===== src/rtl/raster_scanner_if.sv =====
// Bounding-box in / pixel-coordinate out bundle for the raster scanner.
interface raster_scanner_if;
    localparam int unsigned COORD_W = 16;

    // Upstream: bounding box handshake
    logic               nd;
    logic               us_rfd;
    logic [COORD_W-1:0] min_x;
    logic [COORD_W-1:0] min_y;
    logic [COORD_W-1:0] max_x;
    logic [COORD_W-1:0] max_y;

    // Downstream: pixel stream handshake
    logic               ds_rfd;
    logic               rdy;
    logic [COORD_W-1:0] p_x;
    logic [COORD_W-1:0] p_y;
    logic               last;
    logic               done;

    // Box producer / pixel consumer side
    modport master (
        output nd, min_x, min_y, max_x, max_y, ds_rfd,
        input  us_rfd, rdy, p_x, p_y, last, done
    );

    // Scanner side
    modport slave (
        input  nd, min_x, min_y, max_x, max_y, ds_rfd,
        output us_rfd, rdy, p_x, p_y, last, done
    );
endinterface


===== src/rtl/raster_scanner.sv =====
// Raster scanner: walks every pixel of an inclusive bounding box in
// row-major order, one pixel per downstream transfer, then pulses done.
module raster_scanner (
    input  logic           clk,
    input  logic           rst,
    raster_scanner_if.slave bus
);
    localparam int unsigned COORD_W = 16;

    typedef enum logic [1:0] {
        IDLE = 2'd0,
        SCAN = 2'd1,
        FIN  = 2'd2
    } state_t;

    state_t state_q, state_d;

    // Latched box bounds (min_y only seeds the row counter, so it is not kept)
    logic [COORD_W-1:0] min_x_q, min_x_d;
    logic [COORD_W-1:0] max_x_q, max_x_d;
    logic [COORD_W-1:0] max_y_q, max_y_d;

    // Registered outputs
    logic [COORD_W-1:0] p_x_q, p_x_d;
    logic [COORD_W-1:0] p_y_q, p_y_d;
    logic               rdy_q, rdy_d;
    logic               last_q, last_d;
    logic               done_q, done_d;
    logic               us_rfd_q, us_rfd_d;

    // Combinational helpers
    logic               accept_c;
    logic               xfer_c;
    logic               degen_c;
    logic               row_end_c;
    logic               box_end_c;
    logic               first_last_c;
    logic [COORD_W-1:0] p_x_inc_c;
    logic [COORD_W-1:0] p_y_inc_c;

    // Handshake qualifiers and pre-increment end detection
    assign accept_c     = bus.nd & us_rfd_q;
    assign xfer_c       = rdy_q & bus.ds_rfd;
    assign degen_c      = (bus.max_x < bus.min_x) || (bus.max_y < bus.min_y);
    assign first_last_c = (bus.min_x == bus.max_x) && (bus.min_y == bus.max_y);
    assign row_end_c    = (p_x_q == max_x_q);
    assign box_end_c    = row_end_c && (p_y_q == max_y_q);
    assign p_x_inc_c    = p_x_q + COORD_W'(1);
    assign p_y_inc_c    = p_y_q + COORD_W'(1);

    // Next-state and next-output logic
    always_comb begin
        state_d  = state_q;
        min_x_d  = min_x_q;
        max_x_d  = max_x_q;
        max_y_d  = max_y_q;
        p_x_d    = p_x_q;
        p_y_d    = p_y_q;
        rdy_d    = rdy_q;
        last_d   = last_q;
        done_d   = 1'b0;
        us_rfd_d = 1'b0;

        case (state_q)
            IDLE: begin
                if (accept_c) begin
                    min_x_d = bus.min_x;
                    max_x_d = bus.max_x;
                    max_y_d = bus.max_y;
                    if (degen_c) begin
                        state_d = FIN;
                    end else begin
                        state_d = SCAN;
                        p_x_d   = bus.min_x;
                        p_y_d   = bus.min_y;
                        rdy_d   = 1'b1;
                        last_d  = first_last_c;
                    end
                end
            end

            SCAN: begin
                // Counters only move on a transfer; a stall holds everything
                if (xfer_c) begin
                    if (box_end_c) begin
                        state_d = FIN;
                        rdy_d   = 1'b0;
                        last_d  = 1'b0;
                    end else if (row_end_c) begin
                        p_x_d  = min_x_q;
                        p_y_d  = p_y_inc_c;
                        last_d = (min_x_q == max_x_q) && (p_y_inc_c == max_y_q);
                    end else begin
                        p_x_d  = p_x_inc_c;
                        last_d = (p_x_inc_c == max_x_q) && (p_y_q == max_y_q);
                    end
                end
            end

            FIN: begin
                state_d = IDLE;
            end

            default: begin
                state_d = IDLE;
                rdy_d   = 1'b0;
                last_d  = 1'b0;
            end
        endcase

        // done is the registered image of FIN, so it rises as IDLE is re-entered
        done_d   = (state_q == FIN);
        us_rfd_d = (state_d == IDLE);
    end

    // State and output registers
    always_ff @(posedge clk) begin
        if (rst) begin
            state_q  <= IDLE;
            min_x_q  <= '0;
            max_x_q  <= '0;
            max_y_q  <= '0;
            p_x_q    <= '0;
            p_y_q    <= '0;
            rdy_q    <= 1'b0;
            last_q   <= 1'b0;
            done_q   <= 1'b0;
            us_rfd_q <= 1'b1;
        end else begin
            state_q  <= state_d;
            min_x_q  <= min_x_d;
            max_x_q  <= max_x_d;
            max_y_q  <= max_y_d;
            p_x_q    <= p_x_d;
            p_y_q    <= p_y_d;
            rdy_q    <= rdy_d;
            last_q   <= last_d;
            done_q   <= done_d;
            us_rfd_q <= us_rfd_d;
        end
    end

    assign bus.us_rfd = us_rfd_q;
    assign bus.rdy    = rdy_q;
    assign bus.p_x    = p_x_q;
    assign bus.p_y    = p_y_q;
    assign bus.last   = last_q;
    assign bus.done   = done_q;
endmodule


===== src/flat_wrapper.sv =====
// flat-port wrapper written by rule: the top's interface ports become plain ports
module raster_scanner_flat 
  (clk, rst, bus_nd, bus_min_x, bus_min_y, bus_max_x, bus_max_y, bus_ds_rfd, bus_us_rfd, bus_rdy, bus_p_x, bus_p_y, bus_last, bus_done);
  raster_scanner_if bus_i ();
  input  logic clk;
  input  logic rst;
  input wire logic [$bits(bus_i.nd)-1:0] bus_nd;
  input wire logic [$bits(bus_i.min_x)-1:0] bus_min_x;
  input wire logic [$bits(bus_i.min_y)-1:0] bus_min_y;
  input wire logic [$bits(bus_i.max_x)-1:0] bus_max_x;
  input wire logic [$bits(bus_i.max_y)-1:0] bus_max_y;
  input wire logic [$bits(bus_i.ds_rfd)-1:0] bus_ds_rfd;
  output wire logic [$bits(bus_i.us_rfd)-1:0] bus_us_rfd;
  output wire logic [$bits(bus_i.rdy)-1:0] bus_rdy;
  output wire logic [$bits(bus_i.p_x)-1:0] bus_p_x;
  output wire logic [$bits(bus_i.p_y)-1:0] bus_p_y;
  output wire logic [$bits(bus_i.last)-1:0] bus_last;
  output wire logic [$bits(bus_i.done)-1:0] bus_done;
  assign bus_i.nd = bus_nd;
  assign bus_i.min_x = bus_min_x;
  assign bus_i.min_y = bus_min_y;
  assign bus_i.max_x = bus_max_x;
  assign bus_i.max_y = bus_max_y;
  assign bus_i.ds_rfd = bus_ds_rfd;
  assign bus_us_rfd = bus_i.us_rfd;
  assign bus_rdy = bus_i.rdy;
  assign bus_p_x = bus_i.p_x;
  assign bus_p_y = bus_i.p_y;
  assign bus_last = bus_i.last;
  assign bus_done = bus_i.done;
  raster_scanner u_core (.clk(clk), .rst(rst), .bus(bus_i));
endmodule

===== config.mk =====
export PLATFORM = asap7
export DESIGN_NAME = raster_scanner_flat
export DESIGN_NICKNAME = d
export VERILOG_FILES = /design/src/rtl/raster_scanner_if.sv /design/src/rtl/raster_scanner.sv /design/src/flat_wrapper.sv
export SDC_FILE = /design/constraint.sdc
export NUM_CORES = 1
export LEC_CHECK = 0
export ABC_AREA = 1
export BUFFER_PORTS_ARGS = -buffer_cell BUFx4_ASAP7_75t_R
export CORE_MARGIN = 3
export CORE_UTILIZATION = 64
export CORNER = TC
export CTS_CLUSTER_SIZE = 12
export DETAILED_ROUTE_END_ITERATION = 8
export GPL_ROUTABILITY_DRIVEN = 1
export PLACE_DENSITY = 0.88
export SYNTH_ARGS = -nofsm -noshare
export SYNTH_HDL_FRONTEND = slang
export SYNTH_SLANG_ARGS = --single-unit

===== constraint.sdc =====
# times in ps, capacitances in fF
create_clock -name clk -period 510 [get_ports clk]
set_input_delay 76.5 -clock clk [delete_from_list [all_inputs] [get_ports clk]]
set_output_delay 76.5 -clock clk [all_outputs]
set_load 2 [all_outputs]

## After elaboration in Yosys (flattened, before gate mapping)

Index checks and enable logic that the tools add are counted.

| storage, ports and cells | value |
|---|---|
| bits in registers | 86 |
| bits of input ports | 68 |
| output and inout bits | 36 |

| operators by class | value |
|---|---|
| $lt $le $gt $ge | 2 |
| add/sub/neg operators | 2 |
| reductions and logical operators | 13 |
| equality and inequality tests | 15 |
| mux-type cells | 28 |
| bitwise logic cells | 3 |

Operators by type and width:

| operator | count |
|---|---|
| 2-to-1 mux 16 bit | 10 |
| == test 16 bit | 7 |
| one-hot mux 16 bit (2 select lines) | 2 |
| adder 16 x 1 -> 16 bit, second input constant | 2 |
| less-than comparator 16 bit | 2 |
| AND reduction 5 bit | 2 |
| 2-to-1 mux 1 bit | 9 |
| 2-to-1 mux 2 bit | 4 |
| != test 2 x 1 -> 1 bit, second input constant | 4 |
| one-hot mux 1 bit (3 select lines) | 2 |
| AND reduction 6 bit | 1 |
| logical AND 1 bit | 4 |
| zero test 2 bit | 2 |
| != test 2 bit, second input constant | 2 |
| one-hot mux 2 bit (2 select lines) | 1 |
| AND reduction 4 bit | 1 |
| bitwise AND 1 bit | 2 |
| == test 2 x 1 -> 1 bit, second input constant | 1 |
| == test 2 bit, second input constant | 1 |
| AND reduction 2 bit | 1 |
| nonzero test 2 bit | 1 |
| logical OR 1 bit | 1 |
| NOT 1 bit | 1 |

## Longest topological paths before layout

Gate-level depths: netlist (run 1).

| depth | value |
|---|---|
| word-level depth | 7 |
| mapped depth | 16 |
| mapped depth without buffers | 14 |

## Least setup slack after synthesis (run 1)

OpenSTA, ideal clock, no wires.

| timing path | value |
|---|---|
| path kind | register -> register |
| from | register u_core.p_y_q[0] (netlist: u_core.bus.p_y[0]) |
| to | register u_core.last_q (netlist: u_core.bus.last) |
| arrival | 337.7 ps |
| required time | 489.2 ps |
| cell stages (with the launch flop) | 12 |
| slack | 151.5 ps |
| path through | DFFHQNx1 > NOR2x1 > NAND2x1 > NOR2x1 > NAND2x1 > NOR2x1 > XOR2x2 > OA21x2 > NAND3x1 > OAI21x1 > NAND2x1 > AOI21x1 |

| between the ends | value |
|---|---|
| word-level cells in the longest chain between the ends | 7 |
| elaborated cells between the ends (all ways) | 10 |
| those cells by class | 1 x add/sub; 2 x eq/ne; 4 x mux; 3 x reduce/logical |

RTL lines:

| what | line | RTL |
|---|---|---|
| start: declaration | raster_scanner.sv:25 | `logic [COORD_W-1:0] p_y_q, p_y_d;` |
| start signal: assignment | raster_scanner.sv:135 | `p_y_q <= p_y_d;` |
| adder 16 x 1 -> 16 bit | raster_scanner.sv:49 | `assign p_y_inc_c = p_y_q + COORD_W'(1);` |
| == test 16 bit | raster_scanner.sv:92 | `last_d = (min_x_q == max_x_q) && (p_y_inc_c == max_y_q);` |
| logical AND 1 bit | raster_scanner.sv:92 |  |
| 2-to-1 mux 1 bit | raster_scanner.sv:89 | `end else if (row_end_c) begin` |
| 2-to-1 mux 1 bit (*) | raster_scanner.sv:85 | `if (box_end_c) begin` |
| 2-to-1 mux 1 bit (*) | raster_scanner.sv:84 | `if (xfer_c) begin` |
| one-hot mux 1 bit (3 select lines) (*) | raster_scanner.sv:64 | `case (state_q)` |
| end signal: assignment | raster_scanner.sv:137 | `last_q <= last_d;` |
| end: declaration | raster_scanner.sv:27 | `logic last_q, last_d;` |

Mark *: on every way between the ends. The rest lies on a longest branch, timed or not. The select of a mux whose other input is x is not followed.
A chain may end at the register's enable or synchronous reset.

## Final worst setup path (run 1)

| timing path | value |
|---|---|
| from | register u_core.p_x_q[8] (netlist: u_core.bus.p_x[8]) |
| to | register u_core.p_x_q[6] (netlist: u_core.bus.p_x[6]) |

| between the ends | value |
|---|---|
| word-level cells in the longest chain between the ends | 5 |
| elaborated cells between the ends (all ways) | 8 |
| those cells by class | 2 x eq/ne; 4 x mux; 2 x reduce/logical |

RTL lines:

| what | line | RTL |
|---|---|---|
| start: declaration | raster_scanner.sv:24 | `logic [COORD_W-1:0] p_x_q, p_x_d;` |
| start signal: assignment | raster_scanner.sv:134 | `p_x_q <= p_x_d;` |
| == test 16 bit (*) | raster_scanner.sv:46 | `assign row_end_c = (p_x_q == max_x_q);` |
| 2-to-1 mux 16 bit | raster_scanner.sv:89 |  |
| 2-to-1 mux 16 bit | raster_scanner.sv:85 |  |
| 2-to-1 mux 16 bit | raster_scanner.sv:84 |  |
| one-hot mux 16 bit (2 select lines) | raster_scanner.sv:64 |  |

Marks and branches as above.

==> results of run 1 <==
[worst max path at each step]
stage | startpoint | to | slack [ps] | cells past startpoint
final | u_core.bus.p_x[8] | u_core.bus.p_x[6] | 83 | 14
after global routing | u_core.bus.p_x[8] | u_core.bus.p_x[1] | 68 | 14
after CTS | u_core.bus.p_x[9] | u_core.bus.p_y[3] | 95 | 13
after detailed placement | bus_min_y[7] | u_core.bus.p_y[6] | 80 | 15
after global placement | bus_min_y[7] | u_core.bus.p_y[6] | 89 | 15
after floorplan | u_core.bus.p_y[0] | u_core.bus.last | 151 | 11
[layout by cell type, fill, tap and decap left out, drive strengths merged]
cell and instances:
BUF 129, INV 109, NOR2 99, NAND2 95
DFFHQN 86, AO21 66, AOI21 65, OA21 46
XNOR2 42, XOR2 39, OAI21 35, NAND3 30
AND2 23, OA211 19, AND3 13, NOR3 12
AO22 10, OR2 9, AOI211 9, MAJ 8
OR3 8, AOI22 6, OAI22 4, AND4 3
OA22 3, AND5 1, OR4 1
[per-layer routing]
layer / vias up / GRT usage (%) / wire length [um]
M1: 3043 / - / -
M2: 4239 / 20.4 / 953
M3: 606 / 15.1 / 1120
M4: 81 / 3.80 / 419
M5: 2 / 3.05 / 125
M6: 0 / 0 / 3
M7: - / 0 / 0
[power breakdown]
part           switching, mW  total [mW]  leakage [nW]  internal [mW]
Sequential            0.0497       0.307          19.3          0.258
Clock                 0.0716       0.152          2.88         0.0802
Combinational          0.249       0.470          76.0          0.221
Total                  0.370       0.929          98.2          0.559
[kinds of logic after synthesis]
kind of cell             Yosys count  share of synthesized area, %
XOR/XNOR                          81                          12.5
buffers and inverters            149                          7.83
AND/OR/NAND/NOR                  294                          27.3
AO/OA/AOI/OAI                    263                          27.6
flip-flops                        86                          23.8
adder cells (fa/ha/maj)            8                         0.994
[sequential cells by signal, summed over array words and instances (netlist names)]
signal             cells
u_core.bus.done        1
u_core.bus.rdy         1
u_core.bus.p_x        16
u_core.max_x_q        16
u_core.max_y_q        16
u_core.min_x_q        16
u_core.state_q         2
u_core.bus.p_y        16
u_core.bus.us_rfd      1
u_core.bus.last        1
[final cells by class]
class                           count  share of cell area [%]
Tap cell                           92                    2.27
Sequential cell                    86                    21.2
Multi-Input combinational cell    646                    61.0
Timing Repair Buffer              113                    9.66
Inverter                          109                    4.06
Clock buffer                       16                    1.85
[per-stage QoR]
stage	worst slack [ps]	hold WS [ps]	instance area, um^2
CTS	94.6	39.1	118
global route	67.6	36.6	118
global placement	89.1	57.5	116
detailed placement	80.3	58.2	116
finish	83.2	38.8	118
floorplan	151	53.3	106
[worst reg2reg max path: stages (launching register included)]
cell and delay [ps]:
DFFHQNx1 78, XNOR2x2 48, NAND2x1 15, NOR2x1 14, NAND2x1 16, NOR2x1 23, NAND2x1 29, INVx2 16
NAND2x1 12, AND2x2 28, INVx1 11, AOI21x1 15, BUFx6f 41, NOR2x1 46, AOI211x1 18
==> results_dict.tcl, run 1 <==
set metrics [dict create \
    ys_types 34 \
    io_buffer_count 103 \
    crit_arrival_ps 476 \
    ys_seq_area_share_pct 23.8 \
    path_max_fanout 38 \
    yosys-top-cells-count "107 x INVx1, 99 x NOR2x1, 95 x NAND2x1" \
    die_y_um 18.8 \
    via_per_inst 7.51 \
    worst_clock_skew_ps 5.43 \
    area_growth_pct 12.2 \
    htree_levels 3 \
    yosysMostFrequentCell "INVx1" \
    avgRoutedWirePerCell_um 2.47 \
    initial_core_util_pct 66.4 \
    synth_top_area_cell "DFFHQNx1" \
    gr-total-overflow 0 \
    cp-start-kind "flop" \
    num_antenna_cells 0 \
    r2r-start "u_core.bus.p_x[8]" \
    synthCells 881 \
    cts_hold_buf 0 \
    r2r-end "u_core.bus.p_x[6]" \
    hold_viol_final 0 \
    grt_max_degree 58 \
    post-cts-setup-buffers 0 \
    critPathTopFamily "simple AND/OR/NAND/NOR gates" \
    syn_area_per_cell_um2 0.120 \
    die_w_um 18.8 \
    power_mw 0.929 \
    hold_class "in -> reg" \
    fin_util_pct 74.5 \
    regArea_um2 25.1 \
    drc 0 \
    fin_setup_tns_ps 0 \
    ys_ff_latch 86 \
    reg2regPathDepth 14 \
    cts-resized-gates 0 \
    finalCritPeriodShare_pct 83.7 \
    end_kind "flop" \
    synthTopCellsByArea "DFFHQNx1 24%, NOR2x1 8.2%, NAND2x1 7.9%, AOI21x1 7.2%, XOR2x2 5.9%" \
    routabilityCongestion 0.616 \
    cts.sinks 86 \
    nNetsFinal 1033 \
    drt_iter0_drc 120 \
    cap_violations 0 \
    critPathKind "reg -> reg" \
    setup_violations 0 \
    num_vias 7971 \
    postSynth.asyncResetShare_pct 0 \
    status "finished clean" \
    instances_no_fill 1062 \
    rsz0062_at_grt "no" \
    dr.pass1.iters 3 \
    yosys_warnings 1 \
    path_common_cell "NAND2x1" \
    core_area_um2 159 \
    yosysTopAreaCellShare_pct 23.8 \
    maxSlewViolCount 0 \
    place_hpwl_mm 2.07 \
    drt-total-wl_mm 2.62 \
    num_io_pins 104 \
    crit_required_ps 559 \
    reg2reg_slack_ps 83 \
    grt_pass1_wl_mm 3.91 \
    max_slew_margin_pct 24.5 \
    p_per_area_nw_per_um2 7850 \
    ir_worst_vdd_mv 2.43 \
    dieArea_um2 355 \
    numCtsBuffers 9 \
    num_rows 46 \
    path_buf_inv 3 \
    max_stage_delay_ps 78 \
    grtUsageTotal_pct 8.66 \
    multiInputGateArea_um2 72.2 \
    whs_path_depth 2 \
    whs_endpoint "u_core.min_x_q[5]" \
    insertion_delay_ps 67 \
    worst_pin_slew_ps 242 \
    period_minus_slack_ps 427 \
    path_clk_slew_ps 29 \
    leakage_nw 98.2 \
    grt_pass1_vias 7092 \
    worstPathCellList "XNOR2x2 -> NAND2x1 -> NOR2x1 -> NAND2x1 -> NOR2x1 -> NAND2x1 -> INVx2 -> NAND2x1 -> AND2x2 -> INVx1 -> AOI21x1 -> BUFx6f -> NOR2x1 -> AOI211x1" \
    fmax_ghz 2.34 \
    nFillCells 883 \
    antenna_left 0 \
    syn_nets 949 \
    placed_cells 1046 \
    cpMaxStageDelayCell "DFFHQNx1" \
    hp-start "bus_min_x[5]" \
    synth_ff_type "DFFHQNx1" \
    cts_tree "done" \
    clockRootBuffer "BUFx4" \
    drive_gt1_share_pct 31.8 \
    clk_path_buf_depth 2 \
    synth_area_um2 106 \
]
No activity file was read; power rests on OpenSTA's default activity.
==> run 2, diff against run 1 <==
--- a/config.mk
+++ b/config.mk
@@ -8,12 +8,12 @@
 export ABC_AREA = 1
 export BUFFER_PORTS_ARGS = -buffer_cell BUFx4_ASAP7_75t_R
 export CORE_MARGIN = 3
-export CORE_UTILIZATION = 64
+export CORE_UTILIZATION = 54
 export CORNER = TC
 export CTS_CLUSTER_SIZE = 12
 export DETAILED_ROUTE_END_ITERATION = 8
 export GPL_ROUTABILITY_DRIVEN = 1
-export PLACE_DENSITY = 0.88
+export PLACE_DENSITY = 0.8
 export SYNTH_ARGS = -nofsm -noshare
 export SYNTH_HDL_FRONTEND = slang
 export SYNTH_SLANG_ARGS = --single-unit
==> constraint.sdc (replaced) <==
# times in ps, capacitances in fF
create_clock -name clk -period 385 [get_ports clk]
set_input_delay 57.75 -clock clk [delete_from_list [all_inputs] [get_ports clk]]
set_output_delay 57.75 -clock clk [all_outputs]
set_load 2 [all_outputs]
==> run 2 against run 1 <==
  * Setup slack worse by 83 ps
  * Wire length up 7.5%
  * Clock power up 51%
  * Clock skew up 0.061 ps
  * Combinational power up 56%
  * Sequential cell count unchanged
  * Critical path depth up 1
  * Register-to-register slack worse by 83 ps
  * Worst hold slack worse by 19 ps
  * Clock-buffer cell count down 4
  * Maximum frequency up 11%
  * Largest power group unchanged
  * Highest routed layer is now M5
==> results_dict.tcl, run 2 (synthesis results as in run 1) <==
set metrics [dict create \
    grt_pass1_wl_mm 4.10 \
    hold_class "in -> reg" \
    final_common_cell "BUFx4" \
    hold_viol_final 0 \
    cp_num_cells 15 \
    drive_gt1_share_pct 38.0 \
    insertion_delay_ps 68 \
    end_kind "flop" \
    critPathKind "reg -> reg" \
    max_slew_margin_pct 34.7 \
    leakage_nw 115 \
    rsz0062_at_grt "yes" \
    numCtsBuffers 9 \
    power_mw 1.35 \
    finalCritPeriodShare_pct 99.9 \
    grtUsageTotal_pct 8.05 \
    die_y_um 20.0 \
    setup_violations 0 \
    drt_iter0_drc 128 \
    via_per_inst 7.27 \
    final_area_um2 128 \
    fmax_ghz 2.60 \
    worstPathCellList "XNOR2x2 -> NAND2x1 -> NOR2x1 -> NAND2x1 -> NOR2x1 -> NAND2x1 -> INVx2 -> NAND2x1 -> AND2x2 -> INVx2 -> AOI21x1 -> BUFx6f -> BUFx12f -> NAND3x1 -> AOI21x1" \
    cts.sinks 86 \
    core_area_um2 188 \
    dr.pass1.iters 4 \
    hold_slack_ps 19.9 \
    gr-total-overflow 0 \
    drc 0 \
    p_per_area_nw_per_um2 10600 \
    clockRootBuffer "BUFx4" \
    drt-total-wl_mm 2.82 \
    maxSlewViolCount 0 \
    path_common_cell "NAND2x1" \
    cts_hold_buf 0 \
    avgRoutedWirePerCell_um 2.43 \
    place_area_um2 122 \
    place_hpwl_mm 2.23 \
    num_vias 8422 \
    num_io_pins 104 \
    cpMaxStageDelayCell "DFFHQNx1" \
    path_max_fanout 8 \
    use_m2_pct 19.1 \
    path_clk_slew_ps 31 \
    status "finished clean" \
    area_growth_pct 20.9 \
    nFillCells 996 \
    worst_pin_slew_ps 209 \
    grt_use_m3_pct 13.6 \
    path_buf_inv 4 \
    period_minus_slack_ps 385 \
    reg2regPathDepth 15 \
    ir_worst_vdd_mv 3.70 \
    whs_path_depth 2 \
    final_cell_mix "112 x BUFx4, 105 x INVx1, 97 x NOR2x1" \
    die_w_um 20.0 \
    cts_tree "done" \
    htree_levels 3 \
    crit_required_ps 435 \
    busiest_layer "M2" \
    routabilityCongestion 0.599 \
    num_rows 50 \
    critPathTopFamily "simple AND/OR/NAND/NOR gates" \
    num_antenna_cells 0 \
    grt_max_degree 58 \
    io_buffer_count 103 \
    cp-start-kind "flop" \
    initial_core_util_pct 56.1 \
    dieArea_um2 399 \
    max_stage_delay_ps 67 \
    use_m4_pct 3.27 \
    grt_pass1_vias 7320 \
    clk_path_buf_depth 2 \
    cap_violations 0 \
    crit_arrival_ps 435 \
    antenna_left 0 \
    worst_clock_skew_ps 5.49 \
    nNetsFinal 1122 \
]
[run 2: worst paths after layout]
check                                          end  slack, ps                from
worst max-delay path             u_core.bus.p_y[2]        0.5   u_core.max_y_q[9]
worst min-delay path             u_core.min_x_q[5]         20        bus_min_x[5]
worst max register to register   u_core.bus.p_y[2]        0.5   u_core.max_y_q[9]
worst min register to register  u_core.min_x_q[12]         57  u_core.min_x_q[12]
[run 2: layer usage]
metal | routed length (um) | share of wire [%]
M5 | 173 | 6.1
M7 | 0 | 0
M2 | 1060 | 38
M4 | 409 | 15
M6 | 0 | 0
M3 | 1170 | 42
[run 2: metrics by stage]
step           instances  setup slack (ps)  utilization [%]  setup TNS (ps)
5_1_grt             1159             -8.55             67.9            -125
2_1_floorplan        881              26.5                -               0
6_report            1159             0.495             67.9               0
3_3_place_gp        1110              5.44             64.6               0
4_1_cts             1127             -1.54             66.1           -2.02
3_5_place_dp        1110             0.473             64.6               0
[run 2: what timing repair did]
| item | CTS | global route |
|---|---|---|
| resized for setup | 1 | 12 |
| gates cloned | 0 | 1 |
| setup endpoints to repair | 11 | 29 |
| setup buffers | 1 | 32 |
| pin swaps | 0 | 19 |
| hold endpoints to repair | 0 | 0 |
[run 2: power breakdown]
group / total, mW / internal [mW] / leakage, nW / switching (mW)
Sequential: 0.384 / 0.341 / 19.3 / 0.0432
Combinational: 0.734 / 0.359 / 91.7 / 0.375
Clock: 0.230 / 0.125 / 3.61 / 0.106
Total: 1.35 / 0.824 / 115 / 0.524
[run 2: layout make-up]
class	count	area (um^2)	share of cell area (%)
Clock inverter	4	0.335	0.263
Timing Repair Buffer	202	19.8	15.5
Multi-Input combinational cell	646	72.5	56.8
Inverter	109	4.86	3.80
Sequential cell	86	25.1	19.6
Tap cell	100	2.92	2.28
Clock buffer	12	2.23	1.75
==> run 3, diff against run 2 <==
--- a/config.mk
+++ b/config.mk
@@ -7,10 +7,8 @@
 export LEC_CHECK = 0
 export ABC_AREA = 1
 export BUFFER_PORTS_ARGS = -buffer_cell BUFx4_ASAP7_75t_R
-export CORE_MARGIN = 3
 export CORE_UTILIZATION = 54
 export CORNER = TC
-export CTS_CLUSTER_SIZE = 12
 export DETAILED_ROUTE_END_ITERATION = 8
 export GPL_ROUTABILITY_DRIVEN = 1
 export PLACE_DENSITY = 0.8
==> run 3 against run 2 <==
  * Clock-buffer cell count is 1 lower
  * Via count is 1.2% lower
  * Largest power group unchanged
  * Die area is 36% lower
  * Worst hold slack worse by 1.4 ps
  * Final cell count is 0.86% lower
  * Critical path depth is 4 lower
  * First-iteration DRC count is 27% higher
  * Sequential share of layout area is 0.28 points higher
  * Sequential power hardly changed
==> results_dict.tcl, run 3 (synthesis results as in run 1) <==
set metrics [dict create \
    via_per_inst 7.24 \
    num_vias 8323 \
    critPathKind "reg -> reg" \
    maxSlewViolCount 0 \
    num_io_pins 104 \
    gr-total-overflow 0 \
    final_area_um2 126 \
    io_buffer_count 103 \
    insertion_delay_ps 68 \
    cap_violations 0 \
    numCtsBuffers 9 \
    drive_gt1_share_pct 37.2 \
    final_cell_mix "112 x BUFx4, 104 x INVx1, 98 x NOR2x1" \
    die_w_um 16.0 \
    clk_path_buf_depth 2 \
    clockRootBuffer "BUFx4" \
    antenna_left 0 \
    area_growth_pct 19.2 \
    leakage_nw 111 \
    place_hpwl_mm 2.00 \
    dieArea_um2 255 \
    worst_slack_ps 9.00 \
    drc 0 \
    finalCritPeriodShare_pct 97.7 \
    fmax_ghz 2.66 \
    worst_pin_slew_ps 229 \
    drt-total-wl_mm 2.58 \
    initial_core_util_pct 55.0 \
    period_minus_slack_ps 376 \
    place_ws_ps 12.0 \
    r2r-start "u_core.bus.p_x[14]" \
    rsz0062_at_grt "yes" \
    grt_max_degree 58 \
    grtUsageTotal_pct 12.1 \
    nFillCells 1037 \
    final_common_cell "BUFx4" \
    dr.pass1.iters 4 \
    die_y_um 16.0 \
    status "finished clean" \
    htree_levels 3 \
    num_rows 51 \
    fin_setup_tns_ps 0 \
    crit_required_ps 435 \
    crit_path_end "u_core.bus.p_x[7]" \
    max_slew_margin_pct 28.3 \
    hold_viol_final 0 \
    cpMaxStageDelayCell "DFFHQNx1" \
    cts.sinks 86 \
    ir_worst_vdd_mv 2.84 \
    path_clk_slew_ps 29 \
    path_max_fanout 19 \
    path_common_cell "NOR2x1" \
    avgRoutedWirePerCell_um 2.24 \
    cts_tree "done" \
    placed_cells 1112 \
    power_mw 1.29 \
    reg2regPathDepth 11 \
    crit_start "u_core.bus.p_x[14]" \
    grt_pass1_wl_mm 3.94 \
    r2r-end "u_core.bus.p_x[7]" \
    hold_class "in -> reg" \
    place_area_um2 122 \
    cp-start-kind "flop" \
    p_per_area_nw_per_um2 10300 \
    reg2reg_slack_ps 9 \
    worstPathCellList "XNOR2x1 -> NAND2x1 -> NOR2x1 -> NAND2x1 -> NOR2x1 -> BUFx3 -> NOR2x1 -> BUFx3 -> AO21x1 -> AO22x1 -> AOI211x1" \
    instances_no_fill 1149 \
    end_kind "flop" \
    num_antenna_cells 0 \
    max_stage_delay_ps 70 \
    setup_violations 0 \
    core_area_um2 192 \
    drt_iter0_drc 163 \
    worst_clock_skew_ps 5.52 \
    routabilityCongestion 0.591 \
    nNetsFinal 1110 \
    grt_pass1_vias 7543 \
    crit_arrival_ps 426 \
]
-- run 3: cell types whose count changed in the layout (fill, tap and decap cells not counted), sizes merged --
cell	change
BUF	-13
INV	+1
-- run 3: power breakdown --
part | internal [mW] | total (mW) | switching, mW | leakage, nW
Clock | 0.0800 | 0.185 | 0.105 | 2.49
Combinational | 0.352 | 0.724 | 0.372 | 89.5
Sequential | 0.341 | 0.384 | 0.0431 | 19.3
Total | 0.773 | 1.29 | 0.520 | 111
-- run 3: layout make-up --
class                      count  area, um^2  area share (%)
multi-input combinational    646        72.3            57.5
sequential                    86        25.1            19.9
timing repair buffer         190        18.6            14.8
inverter                     109        4.84            3.85
tap                          102        2.97            2.36
clock buffer                  11        1.47            1.17
clock inverter                 5       0.467           0.371
-- run 3: routing by layer --
layer  track usage (%)  vias up  routed length, um
M7                   0        -                  0
M6                   0        0                  0
M5                2.87        0                 75
M4                3.48       78                356
M3                21.7      614               1140
M2                31.2     4433               1010
M1                   -     3198                  -
-- run 3: through the flow --
step	utilization [%]	hold slack, ps
global placement	63.5	55.4
global route	65.6	14.9
detailed placement	63.5	55.2
CTS	64.5	16.8
finish	65.6	18.5
floorplan	-	53.3
-- run 3: worst min path at each step --
stage	from	end	depth (start not counted)
2_1_floorplan	u_core.max_y_q[13]	u_core.max_y_q[13]	1
3_3_place_gp	u_core.max_y_q[14]	u_core.max_y_q[14]	1
3_5_place_dp	u_core.max_y_q[13]	u_core.max_y_q[13]	1
4_1_cts	bus_max_x[8]	u_core.max_x_q[8]	2
5_1_grt	bus_max_x[8]	u_core.max_x_q[8]	2
6_report	bus_max_x[8]	u_core.max_x_q[8]	2
-- run 3: critical path, delay by kind of cell, from the launching register on --
kind / cells / cell delay (ps)
compound gates: 3 / 71
xor+xnor: 1 / 33
buf+inv: 2 / 86
simple gates: 5 / 94
flops: 1 / 70
-- run 3: what timing repair did --
action,in CTS,in global routing
setup buffers,0,21
gates resized for setup,0,11
setup endpoints to repair,0,21
hold buffers,0,0
